<file path="src/rtl/gray2bin_sync_decoder.sv">
// Synchronises a Gray-coded count into clk, decodes it to binary and classifies
// each change as an up step, a down step or an illegal jump (counted, saturating).
module gray2bin_sync_decoder #(
    parameter int WIDTH       = 4,
    parameter int SYNC_STAGES = 2
) (
    input  logic             clk,
    input  logic             rst_n,
    input  logic [WIDTH-1:0] gray_in,
    input  logic             clr_err,
    output logic [WIDTH-1:0] bin_out,
    output logic             bin_valid,
    output logic             dir_up,
    output logic             step_err,
    output logic [7:0]       err_cnt,
    output logic             ready
);

    localparam logic [0:0]       ST_INIT   = 1'b0;
    localparam logic [0:0]       ST_RUN    = 1'b1;
    localparam logic [2:0]       INIT_LAST = 3'(SYNC_STAGES);
    localparam logic [WIDTH-1:0] ONE       = WIDTH'(1);

    logic [SYNC_STAGES-1:0][WIDTH-1:0] sync_q, sync_d;
    logic [WIDTH-1:0] g_s, nb, bin_inc, bin_dec;
    logic [WIDTH-1:0] prev_gray_q, prev_gray_d;
    logic [WIDTH-1:0] bin_out_q, bin_out_d;
    logic [2:0]       init_cnt_q, init_cnt_d;
    logic [0:0]       state_q, state_d;
    logic             bin_valid_q, bin_valid_d;
    logic             dir_up_q, dir_up_d;
    logic             step_err_q, step_err_d;
    logic             ready_q, ready_d;
    logic [7:0]       err_cnt_q, err_cnt_d;

    always_comb begin
        sync_d[0] = gray_in;
        for (int i = 1; i < SYNC_STAGES; i++) begin
            sync_d[i] = sync_q[i-1];
        end
    end

    assign g_s = sync_q[SYNC_STAGES-1];

    // Each binary bit is the XOR of all Gray bits at or above it.
    always_comb begin
        logic acc;
        acc = 1'b0;
        nb  = '0;
        for (int i = WIDTH - 1; i >= 0; i--) begin
            acc   = acc ^ g_s[i];
            nb[i] = acc;
        end
    end

    assign bin_inc = bin_out_q + ONE;
    assign bin_dec = bin_out_q - ONE;

    always_comb begin
        state_d     = state_q;
        init_cnt_d  = init_cnt_q;
        prev_gray_d = prev_gray_q;
        bin_out_d   = bin_out_q;
        dir_up_d    = dir_up_q;
        ready_d     = ready_q;
        bin_valid_d = 1'b0;
        step_err_d  = 1'b0;
        err_cnt_d   = clr_err ? 8'd0 : err_cnt_q;
        case (state_q)
            ST_INIT: begin
                // Wait for the synchroniser to fill before trusting g_s.
                if (init_cnt_q == INIT_LAST) begin
                    prev_gray_d = g_s;
                    bin_out_d   = nb;
                    bin_valid_d = 1'b1;
                    ready_d     = 1'b1;
                    state_d     = ST_RUN;
                end else begin
                    init_cnt_d = init_cnt_q + 3'd1;
                end
            end
            ST_RUN: begin
                if (g_s != prev_gray_q) begin
                    prev_gray_d = g_s;
                    bin_out_d   = nb;
                    bin_valid_d = 1'b1;
                    if (nb == bin_inc) begin
                        dir_up_d = 1'b1;
                    end else if (nb == bin_dec) begin
                        dir_up_d = 1'b0;
                    end else begin
                        step_err_d = 1'b1;
                        if (clr_err) begin
                            err_cnt_d = 8'd1;
                        end else if (err_cnt_q != 8'hFF) begin
                            err_cnt_d = err_cnt_q + 8'd1;
                        end
                    end
                end
            end
            default: state_d = ST_INIT;
        endcase
    end

    always_ff @(posedge clk or negedge rst_n) begin
        if (!rst_n) begin
            sync_q      <= '0;
            state_q     <= ST_INIT;
            init_cnt_q  <= '0;
            prev_gray_q <= '0;
            bin_out_q   <= '0;
            bin_valid_q <= 1'b0;
            dir_up_q    <= 1'b0;
            step_err_q  <= 1'b0;
            ready_q     <= 1'b0;
            err_cnt_q   <= '0;
        end else begin
            sync_q      <= sync_d;
            state_q     <= state_d;
            init_cnt_q  <= init_cnt_d;
            prev_gray_q <= prev_gray_d;
            bin_out_q   <= bin_out_d;
            bin_valid_q <= bin_valid_d;
            dir_up_q    <= dir_up_d;
            step_err_q  <= step_err_d;
            ready_q     <= ready_d;
            err_cnt_q   <= err_cnt_d;
        end
    end

    assign bin_out   = bin_out_q;
    assign bin_valid = bin_valid_q;
    assign dir_up    = dir_up_q;
    assign step_err  = step_err_q;
    assign err_cnt   = err_cnt_q;
    assign ready     = ready_q;

endmodule

</file>
<file path="config.mk">
export PLATFORM = asap7
export DESIGN_NAME = gray2bin_sync_decoder
export DESIGN_NICKNAME = d
export VERILOG_FILES = /design/src/rtl/gray2bin_sync_decoder.sv
export SDC_FILE = /design/constraint.sdc
export NUM_CORES = 1
export LEC_CHECK = 0
export ABC_CLOCK_PERIOD_IN_PS = 220
export BUFFER_PORTS_ARGS = -buffer_cell BUFx2_ASAP7_75t_R
export CORE_ASPECT_RATIO = 1.4
export CORE_UTILIZATION = 54
export CORNER = BC
export CTS_BUF_LIST = BUFx8_ASAP7_75t_R
export CTS_CLUSTER_SIZE = 16
export DETAILED_ROUTE_END_ITERATION = 10
export MAX_ROUTING_LAYER = M5
export PLACE_DENSITY = 0.79
export RECOVER_POWER = 50
export SYNTH_ARGS = -nofsm -noshare
export SYNTH_HDL_FRONTEND = slang
export SYNTH_SLANG_ARGS = --single-unit
</file>
<file path="constraint.sdc">
# times in ps, capacitances in fF
create_clock -name clk -period 220 [get_ports clk]
set_input_delay 11 -clock clk [delete_from_list [all_inputs] [get_ports clk]]
set_output_delay 11 -clock clk [all_outputs]
set_load 5 [all_outputs]
</file>
==> results of run 1 <==
-- stage by stage --
| step | total power, µW | instances | hold WS (ps) | worst slack (ps) | utilization, % |
|---|---|---|---|---|---|
| after floorplan | 480 | 213 | -5.90 | -3.56 | - |
| after global placement | 574 | 311 | 12.0 | 0.361 | 69.4 |
| after detailed placement | 577 | 311 | 12.1 | -2.37 | 69.4 |
| after CTS | 779 | 337 | 2.24 | 1.44 | 74.6 |
| after global routing | 810 | 337 | 3.10 | -3.16 | 75.4 |
| final | 788 | 337 | -0.422 | 0.963 | 75.4 |
-- area by class of cell --
| cell class | count | area (µm²) |
|---|---|---|
| fillers | 230 | 11.8 |
| flip-flops and latches | 31 | 11.8 |
| multi-input cells | 112 | 13.4 |
| tie cells | 31 | 1.36 |
| clock buffers | 5 | 0.875 |
| repair buffers | 67 | 5.69 |
| clock inverters | 3 | 0.190 |
| well taps | 60 | 1.75 |
| inverters | 28 | 1.25 |
-- kinds of logic after synthesis --
family | synth area share [%]
flops | 43.5
other cells | 0.162
simple gates | 21.9
compound gates | 16.2
buf+inv | 9.28
xor+xnor | 8.96
-- routing by layer --
layer	part of all wire [%]	vias up	wire length [µm]
M7	0	-	0
M6	0	0	0
M5	3.0	0	16
M4	7.6	23	40
M3	60	95	315
M2	29	1058	152
M1	-	764	-
-- critical path, stage by stage (launching register included) --
cell and delay, ps:
DFFASRHQNx1 44, XNOR2x2 29, XNOR2x1 23, OR3x1 26
AO32x2 38, NAND3x2 24, OA221x2 19
-- registers in the layout (all words and copies together) (netlist names) --
name	flops
bin_out	3
bin_valid	1
dir_up	1
err_cnt	8
g_s	4
init_cnt_q	3
prev_gray_q	4
ready	1
state_q	1
step_err	1
sync_d	4
-- cell usage after synthesis (2+ instances only) --
| cell type | number | area (µm²) |
|---|---|---|
| OR4x1 | 4 | 0.408 |
| DFFASRHQNx1 | 31 | 11.8 |
| OAI21x1 | 2 | 0.233 |
| XOR2x2 | 6 | 0.962 |
| AO21x1 | 12 | 1.05 |
| BUFx2 | 8 | 0.583 |
| XNOR2x2 | 8 | 1.28 |
| OR2x2 | 6 | 0.525 |
| AND3x1 | 6 | 0.525 |
| OA21x2 | 8 | 0.816 |
| OA221x2 | 2 | 0.467 |
| AND4x1 | 7 | 0.714 |
| NAND3x1 | 5 | 0.802 |
| AOI21x1 | 5 | 0.583 |
| AOI211x1 | 2 | 0.350 |
| OR3x1 | 8 | 0.700 |
| NAND2x1 | 10 | 0.875 |
| INVx1 | 27 | 1.18 |
| NOR2x1 | 9 | 0.787 |
| BUFx6f | 4 | 0.583 |
-- what timing repair did --
item,in CTS,in global routing
endpoints found under the hold margin,36,0
hold buffers,14,0
setup buffers,2,0
cloned,2,0
setup endpoints to repair,9,6
gates resized for setup,0,6
pin swaps,3,8
-- report_power, final --
| part | leakage, µW | total, µW | switching (µW) | internal [µW] |
|---|---|---|---|---|
| clock | 0.000875 | 188 | 80.3 | 108 |
| sequential | 0.00359 | 224 | 16.5 | 207 |
| combinational | 0.0155 | 376 | 192 | 184 |
-- worst paths after layout --
path                       slack [ps]                endpoint  cells after the start
min in group clk                    3    err_cnt[2]$_DFF_PN0_                      3
max in group asynchronous         194    err_cnt[4]$_DFF_PN0_                      2
max                                 1    err_cnt[6]$_DFF_PN0_                      6
min                              -0.4  bin_out[2]$_DFFE_PN0P_                      2
max reg2reg                         1    err_cnt[6]$_DFF_PN0_                      6
min reg2reg                        32        g_s[0]$_DFF_PN0_                      1
==> reports/qor.csv, run 1 <==
stage,metric,value,unit
final_layout,final_common_cell,BUFx2,
synthesis,yosysSeqAreaShare,43.5,%
synthesis,syn_area,27.0,µm²
clock_tree,cts_buffers,5,
route,drc,0,
worst_setup_path,crit_fanout,5,
grt,track_usage,10.7,%
worst_setup_path,cp-end-kind,flip-flop,
placement,port_buffers,22,
route,drtAntennaViolNets,0,
worst_setup_path,required,242,ps
worst_setup_path,crit_arrival,241,ps
synthesis,ys_types,33,
sta,slew_viol_final,0,
clock_tree,path_clk_slew,11,ps
outcome,outcome,"finished, violations left",
sta,rsz0062_at_grt,yes,
grt,grt_use_m3,20.0,%
clock_tree,cts_tree,built,
pwr,p_leak,0.0199,µW
sta,worstMarginPinSlew,107,ps
final_layout,drive_gt1_share,41.5,%
clock_tree,htree_levels,2,
grt,m2_usage,14.5,%
outcome,violations,negative hold slack,
sta,fin_skew,1.58,ps
grt,gr-total-overflow,0,
clock_tree,clock_tree.root_cell,BUFx8,
final_layout,layout_common_cells,"36 x BUFx2, 31 x DFFASRHQNx1, 31 x TIEHIx1",
synthesis,synth_ff_type,DFFASRHQNx1,
synthesis,synthCells,183,
die,die_y,10.4,µm
clock_tree,clock_sinks,31,
run,cap_viol_max_count,0,
route,vias_per_cell,5.76,
worst_setup_path,timing.rr.start,bin_out[0]$_DFFE_PN0P_,
synthesis,async_reset_ff_share,100,%
worst_setup_path,path_class,flip-flop to flip-flop,
route,routed_wl,525,µm
worst_setup_path,start_kind,flip-flop,
final_layout,antennaDiodeCount,0,
placement,placed_area,33.4,µm²
die,top_level_ports,23,
placement,dpl.hpwl,376,µm
pwr,p_per_area,21700,nW/µm²
final_layout,areaGrowthSynthToFinish,34.3,%
grt,grt_busiest_layer,M3,
clock_tree,insertion_delay,35,ps
clock_tree,clockBufferDepth,2,
grt,grt_start_max_net_pins,32,
sta,whs,-0.422,ps
final_layout,fin_nets,283,
placement,routabilityCongestion,0.544,
pwr,ir_drop,0.00516,V
grt,use_m4,2.58,%
sta,finalHoldViolCount,2,
worst_setup_path,critPathLaunch,bin_out[0]$_DFFE_PN0P_,
route,routedWlPerCell,1.56,µm
route,firstDrtPassIters,3,
die,rows,30,
sta,period_needed,219,ps
route,num_vias,1940,
min_path,hp-class,input pin to asynchronous set/reset pin,
final_layout,final_area,36.3,µm²
sta,fmax,4.57,GHz
sta,slew-limit-headroom,66.6,%
die,chipWidth,7.98,µm
synthesis,synth_warnings,1,
sta,post-route-period-util,99.6,%
sta,setup_viol,0,
die,core_area,48.1,µm²
route,drt_iter0_drc,42,
synthesis,ys_seq_elements,31,
synthesis,avgSynthCellArea,0.148,µm²
grt,grt_pass1_wl,847,µm
grt,grt_pass1_vias,1890,
die,start_util,56.2,%
sta,final.setup.tns,0,ps
die,fp.dieArea,82.7,µm²
(Power assumes the default switching activity.)
==> run 2, diff against run 1 <==
--- a/config.mk
+++ b/config.mk
@@ -5,7 +5,7 @@
 export SDC_FILE = /design/constraint.sdc
 export NUM_CORES = 1
 export LEC_CHECK = 0
-export ABC_CLOCK_PERIOD_IN_PS = 220
+export ABC_CLOCK_PERIOD_IN_PS = 185
 export BUFFER_PORTS_ARGS = -buffer_cell BUFx2_ASAP7_75t_R
 export CORE_ASPECT_RATIO = 1.4
 export CORE_UTILIZATION = 54
==> constraint.sdc (replaced) <==
# times in ps, capacitances in fF
create_clock -name clk -period 185 [get_ports clk]
set_input_delay 9.25 -clock clk [delete_from_list [all_inputs] [get_ports clk]]
set_output_delay 9.25 -clock clk [all_outputs]
set_load 5 [all_outputs]
==> run 2 against run 1 <==
The run ends with negative hold slack, negative setup slack unresolved. Sequential share of layout area is 1.4 points lower. Final cell count is 5.0% higher. Core utilization is 3.4 points higher. First-iteration DRC count is 21% lower. Global-route usage hardly changed. Critical endpoint is now dir_up$_DFFE_PN0P_.
==> reports/qor.csv, run 2 (synthesis results as in run 1) <==
stage,metric,value,unit,change
die,top_level_ports,23,,unchanged
clock_tree,htree_levels,2,,unchanged
clock_tree,path_clk_slew,11,ps,about the same
outcome,violations,"negative hold slack, negative setup slack",,
pwr,switching_share,34.2,%,-2.5 points
die,chipWidth,7.98,µm,unchanged
pwr,p_int,656,µW,+31%
sta,slew-limit-headroom,64.3,%,-2.3 points
pwr,combPwrFrac,46.5,%,-1.2 points
worst_setup_path,crit_arrival,240,ps,about the same
sta,finalHoldViolCount,4,,+2
placement,routabilityCongestion,0.525,,-3.5%
pwr,switchingPower,341,µW,+18%
grt,grt_start_max_net_pins,32,,unchanged
final_layout,fin_nets,300,,+6.0%
worst_setup_path,cp-end-kind,flip-flop,,
pwr,p_leak,0.0221,µW,+11%
pwr,p_per_area,26300,nW/µm²,+21%
route,firstDrtPassIters,2,,-1
sta,worstMarginPinSlew,114,ps,+7.44 ps
clock_tree,cts_buffers,5,,unchanged
worst_setup_path,crit_fanout,5,,unchanged
clock_tree,clockBufferDepth,2,,unchanged
route,drtAntennaViolNets,0,,unchanged
sta,slew_viol_final,0,,unchanged
sta,setup_viol,18,,+18
die,start_util,56.2,%,unchanged
sta,period_needed,219,ps,-0.198 ps
final_layout,drive_gt1_share,44.9,%,+3.4 points
die,rows,30,,unchanged
final_layout,antennaDiodeCount,0,,unchanged
final_layout,largest_reg_flops,8,,unchanged
placement,placed_area,34.5,µm²,+3.3%
die,fp.dieArea,82.7,µm²,unchanged
pwr,p_clk_share,26.9,%,+3.0 points
grt,gr-total-overflow,0,,unchanged
route,vias_per_cell,5.65,,-1.8%
worst_setup_path,required,207,ps,-35 ps
pwr,seq_power_share,26.6,%,-1.8 points
worst_setup_path,path_class,flip-flop to flip-flop,,
placement,dpl.hpwl,384,µm,+2.1%
sta,fin_skew,1.46,ps,-0.126 ps
route,routedWlPerCell,1.44,µm,-7.3%
route,drt_iter0_drc,33,,-21%
run,cap_viol_max_count,0,,unchanged
sta,fmax,4.57,GHz,about the same
clock_tree,cts_tree,built,,
final_layout,layout_common_cells,"41 x BUFx3, 36 x BUFx2, 31 x DFFASRHQNx1, 31 x TIEHIx1, 27 x INVx1",,
clock_tree,clock_sinks,31,,unchanged
route,drc,0,,unchanged
sta,fin_ws,-33.8,ps,-34.8 ps
pwr,ir_drop,0.00605,V,+17%
sta,whs,-3.47,ps,-3.05 ps
placement,port_buffers,22,,unchanged
outcome,outcome,"finished, violations left",,
clock_tree,insertion_delay,35,ps,about the same
grt,grt_pass1_wl,852,µm,+0.59%
route,routed_wl,511,µm,-2.7%
clock_tree,clock_tree.root_cell,BUFx8,,
sta,rsz0062_at_grt,yes,,
die,core_area,48.1,µm²,unchanged
worst_setup_path,start_kind,flip-flop,,
final_layout,final_common_cell,BUFx3,,
min_path,hp-class,input pin to asynchronous set/reset pin,,
final_layout,final_area,37.9,µm²,+4.5%
grt,track_usage,10.7,%,+0.023 points
pwr,total_power,997,µW,+27%
route,num_vias,2001,,+3.1%
final_layout,areaGrowthSynthToFinish,40.4,%,
grt,grt_pass1_vias,2000,,+5.8%
die,die_y,10.4,µm,unchanged
sta,post-route-period-util,118,%,+19 points
==> run 2: cell count changes in the layout (fill, tap and decap cells not counted), sizes merged <==
cell  change
BUF      +20
AO32      -1
INV       -2
==> run 2: stage by stage <==
| stage | hold slack [ps] | worst slack, ps | std cells | util [%] | setup TNS [ps] |
|---|---|---|---|---|---|
| 2_1_floorplan | -7.65 | -38.6 | 213 | - | -313 |
| 3_3_place_gp | 10.3 | -34.1 | 323 | 71.7 | -399 |
| 3_5_place_dp | 10.4 | -36.0 | 323 | 71.7 | -430 |
| 4_1_cts | 2.62 | -33.0 | 351 | 78.0 | -441 |
| 5_1_grt | 3.83 | -38.1 | 354 | 78.8 | -591 |
| 6_report | -3.47 | -33.8 | 354 | 78.8 | -513 |
==> run 2: power groups by stage <==
| stage | registers [µW] | logic [µW] | clock network, µW |
|---|---|---|---|
| finish | 265 | 464 | 268 |
| global placement | 268 | 421 | 0 |
| floorplan | 279 | 292 | 0 |
| detailed placement | 270 | 424 | 0 |
| global route | 267 | 480 | 277 |
| CTS | 265 | 449 | 271 |
==> run 2: path summary, 6_finish.rpt <==
check	end	start	slack, ps	cells past startpoint
min reg2reg	g_s[2]$_DFF_PN0_	sync_d[6]$_DFF_PN0_	32	1
max	dir_up$_DFFE_PN0P_	bin_out[0]$_DFFE_PN0P_	-34	9
min	err_cnt[2]$_DFF_PN0_	rst_n	-3	2
max in group asynchronous	err_cnt[6]$_DFF_PN0_	rst_n	159	2
min in group clk	err_cnt[2]$_DFF_PN0_	clr_err	3	3
max reg2reg	dir_up$_DFFE_PN0P_	bin_out[0]$_DFFE_PN0P_	-34	9
==> run 2: cell type report <==
| cell class | instances | area, µm² |
|---|---|---|
| fillers | 242 | 10.2 |
| well taps | 60 | 1.75 |
| flip-flops and latches | 31 | 11.8 |
| clock buffers | 7 | 1.22 |
| multi-input cells | 111 | 13.2 |
| inverters | 28 | 1.25 |
| tie cells | 31 | 1.36 |
| repair buffers | 85 | 7.35 |
| clock inverters | 1 | 0.0875 |
==> run 2: layer usage <==
layer	wire, µm	vias up	GRT usage (%)
M3	302	107	19.7
M6	0	0	-
M4	34	17	2.11
M1	-	795	-
M7	0	-	-
M5	14	0	2.74
M2	158	1082	14.8
==> run 2: timing repair <==
| item | CTS | global route |
|---|---|---|
| setup endpoints to repair | 18 | 18 |
| pin swaps | 12 | 10 |
| gates resized for setup | 2 | 2 |
| gates cloned | 1 | 0 |
| hold buffers | 14 | 0 |
| endpoints found under the hold margin | 36 | 0 |
| setup buffers | 5 | 3 |
==> run 2: worst max-delay path, cell delays in order, from the launching register on <==
cell and delay [ps]:
DFFASRHQNx1 44, BUFx3 16, OR2x2 16, XNOR2x2 25, AO21x1 17, AO32x2 30, BUFx6f 16, BUFx4f 14
AOI21x1 8, OA21x2 16
==> run 3, diff against run 2 <==
--- a/config.mk
+++ b/config.mk
@@ -15,7 +15,7 @@
 export DETAILED_ROUTE_END_ITERATION = 10
 export MAX_ROUTING_LAYER = M5
 export PLACE_DENSITY = 0.79
-export RECOVER_POWER = 50
+export RECOVER_POWER = 100
 export SYNTH_ARGS = -nofsm -noshare
 export SYNTH_HDL_FRONTEND = slang
 export SYNTH_SLANG_ARGS = --single-unit
==> run 3 against run 2 <==
The run still ends with negative hold slack, negative setup slack unresolved. Total power down 0.58%. Hold slack unchanged. Via count up 0.15%. Core utilization down 0.15 points. Clock skew unchanged. Critical path depth unchanged. Global-route usage unchanged. Clock-buffer cell count unchanged. Flip-flop and latch count unchanged. Die area unchanged. Largest cell class unchanged.
==> reports/qor.csv, run 3 (synthesis results as in run 1) <==
stage,metric,value,unit,change
route,routedWlPerCell,1.44,µm,-0.20%
route,vias_per_cell,5.66,,+0.15%
final_layout,drive_gt1_share,44.9,%,unchanged
worst_setup_path,critPathLaunch,bin_out[0]$_DFFE_PN0P_,,
final_layout,areaGrowthSynthToFinish,40.1,%,
grt,grt_pass1_wl,852,µm,unchanged
die,chipWidth,7.98,µm,unchanged
sta,final.setup.tns,-513,ps,+0.0150 ps
final_layout,layout_common_cells,"41 x BUFx2, 36 x BUFx3, 31 x DFFASRHQNx1, 31 x TIEHIx1, 27 x INVx1",,
die,top_level_ports,23,,unchanged
outcome,outcome,"finished, violations left",,
outcome,violations,"negative hold slack, negative setup slack",,
final_layout,antennaDiodeCount,0,,unchanged
sta,post-route-period-util,118,%,unchanged
placement,routabilityCongestion,0.525,,unchanged
clock_tree,insertion_delay,35,ps,about the same
final_layout,fin_nets,300,,unchanged
worst_setup_path,cp-end-kind,flip-flop,,
grt,grt_pass1_vias,2000,,unchanged
final_layout,largest_reg_flops,8,,unchanged
route,drt_iter0_drc,33,,unchanged
min_path,hp-class,input pin to asynchronous set/reset pin,,
worst_setup_path,r2r_setup_slack,-34,ps,about the same
sta,rsz0062_at_grt,yes,,
run,cap_viol_max_count,0,,unchanged
pwr,p_per_area,26200,nW/µm²,-0.39%
worst_setup_path,crit_fanout,5,,unchanged
sta,fin_ws,-33.8,ps,unchanged
route,dr_wl_m3,302,µm,unchanged
route,drc,0,,unchanged
final_layout,final_common_cell,BUFx2,,
clock_tree,htree_levels,2,,unchanged
sta,period_needed,219,ps,unchanged
clock_tree,cts_buffers,5,,unchanged
die,start_util,56.2,%,unchanged
route,wirelength_m2,158,µm,unchanged
die,die_y,10.4,µm,unchanged
pwr,ir_drop,0.00607,V,+0.38%
sta,finalHoldViolCount,4,,unchanged
worst_setup_path,crit_arrival,240,ps,about the same
grt,grt_start_max_net_pins,32,,unchanged
placement,place_ws,-36.0,ps,unchanged
clock_tree,path_clk_slew,11,ps,about the same
worst_setup_path,timing.rr.start,bin_out[0]$_DFFE_PN0P_,,
route,firstDrtPassIters,2,,unchanged
clock_tree,cts_tree,built,,
sta,worstMarginPinSlew,114,ps,unchanged
route,drtAntennaViolNets,0,,unchanged
placement,port_buffers,22,,unchanged
worst_setup_path,required,207,ps,about the same
route,wl_m4,34,µm,unchanged
sta,fmax,4.57,GHz,unchanged
worst_setup_path,path_class,flip-flop to flip-flop,,
clock_tree,clockBufferDepth,2,,unchanged
sta,fin_skew,1.46,ps,unchanged
grt,gr-total-overflow,0,,unchanged
die,fp.dieArea,82.7,µm²,unchanged
worst_setup_path,start_kind,flip-flop,,
die,core_area,48.1,µm²,unchanged
grt,track_usage,10.7,%,unchanged
clock_tree,clock_tree.root_cell,BUFx8,,
die,rows,30,,unchanged
pwr,p_leak,0.0219,µW,-0.86%
route,num_vias,2004,,+0.15%
route,routed_wl,510,µm,-0.20%
sta,setup_viol,18,,unchanged
sta,whs,-3.47,ps,unchanged
clock_tree,clock_sinks,31,,unchanged
sta,slew_viol_final,0,,unchanged
placement,dpl.hpwl,384,µm,unchanged
sta,slew-limit-headroom,64.3,%,unchanged
## run 3: cell count changes in the layout (fill, tap and decap cells not counted)
| cell | delta |
|---|---|
| BUFx2 | +5 |
| BUFx3 | -5 |
## run 3: worst max-delay path, stage by stage (launching register included)
cell and delay [ps]:
DFFASRHQNx1 44, BUFx3 16, OR2x2 16, XNOR2x2 25
AO21x1 17, AO32x2 30, BUFx6f 16, BUFx4f 14
AOI21x1 8, OA21x2 16
## run 3: final timing paths
path	end	cells after the start
worst max-delay path	dir_up$_DFFE_PN0P_	9
worst min-delay path	err_cnt[2]$_DFF_PN0_	2
worst max register to register	dir_up$_DFFE_PN0P_	9
worst min register to register	g_s[2]$_DFF_PN0_	1
max in group asynchronous	err_cnt[6]$_DFF_PN0_	2
min in group clk	err_cnt[2]$_DFF_PN0_	3
## run 3: cell type report
cell class                      count  area [µm²]
Tap cell                           60        1.75
Timing Repair Buffer               85        7.28
Multi-Input combinational cell    111        13.2
Fill cell                         242        10.3
Clock buffer                        7        1.22
Sequential cell                    31        11.8
Inverter                           28        1.25
Clock inverter                      1      0.0875
Tie cell                           31        1.36
## run 3: per-layer routing
metal | global-route usage [%] | up-vias | share of wire [%]
M7 | - | - | 0
M3 | 19.7 | 107 | 59
M5 | 2.74 | 0 | 2.7
M6 | - | 0 | 0
M4 | 2.11 | 17 | 6.7
M1 | - | 795 | -
M2 | 14.8 | 1085 | 31
## run 3: where the power goes
group / internal, µW / switching (µW)
clock network: 173 / 94.6
logic: 231 / 228
registers: 246 / 18.1
total: 651 / 340
## run 3: metrics by stage
step	instances	area, µm²	power (µW)	util [%]
final	354	37.8	991	78.7
after floorplan	213	28.6	572	-
after detailed placement	323	34.5	694	71.7
after global routing	354	37.8	1020	78.7
after global placement	323	34.5	689	71.7
after CTS	351	37.5	986	78.0
## run 3: repair_timing
item,4_1_cts,5_1_grt
hold buffers,14,0
gates resized for setup,2,2
hold endpoints to repair,36,0
setup buffers,5,3
cloned,1,0
pin swaps,12,10
endpoints found under the setup margin,18,18
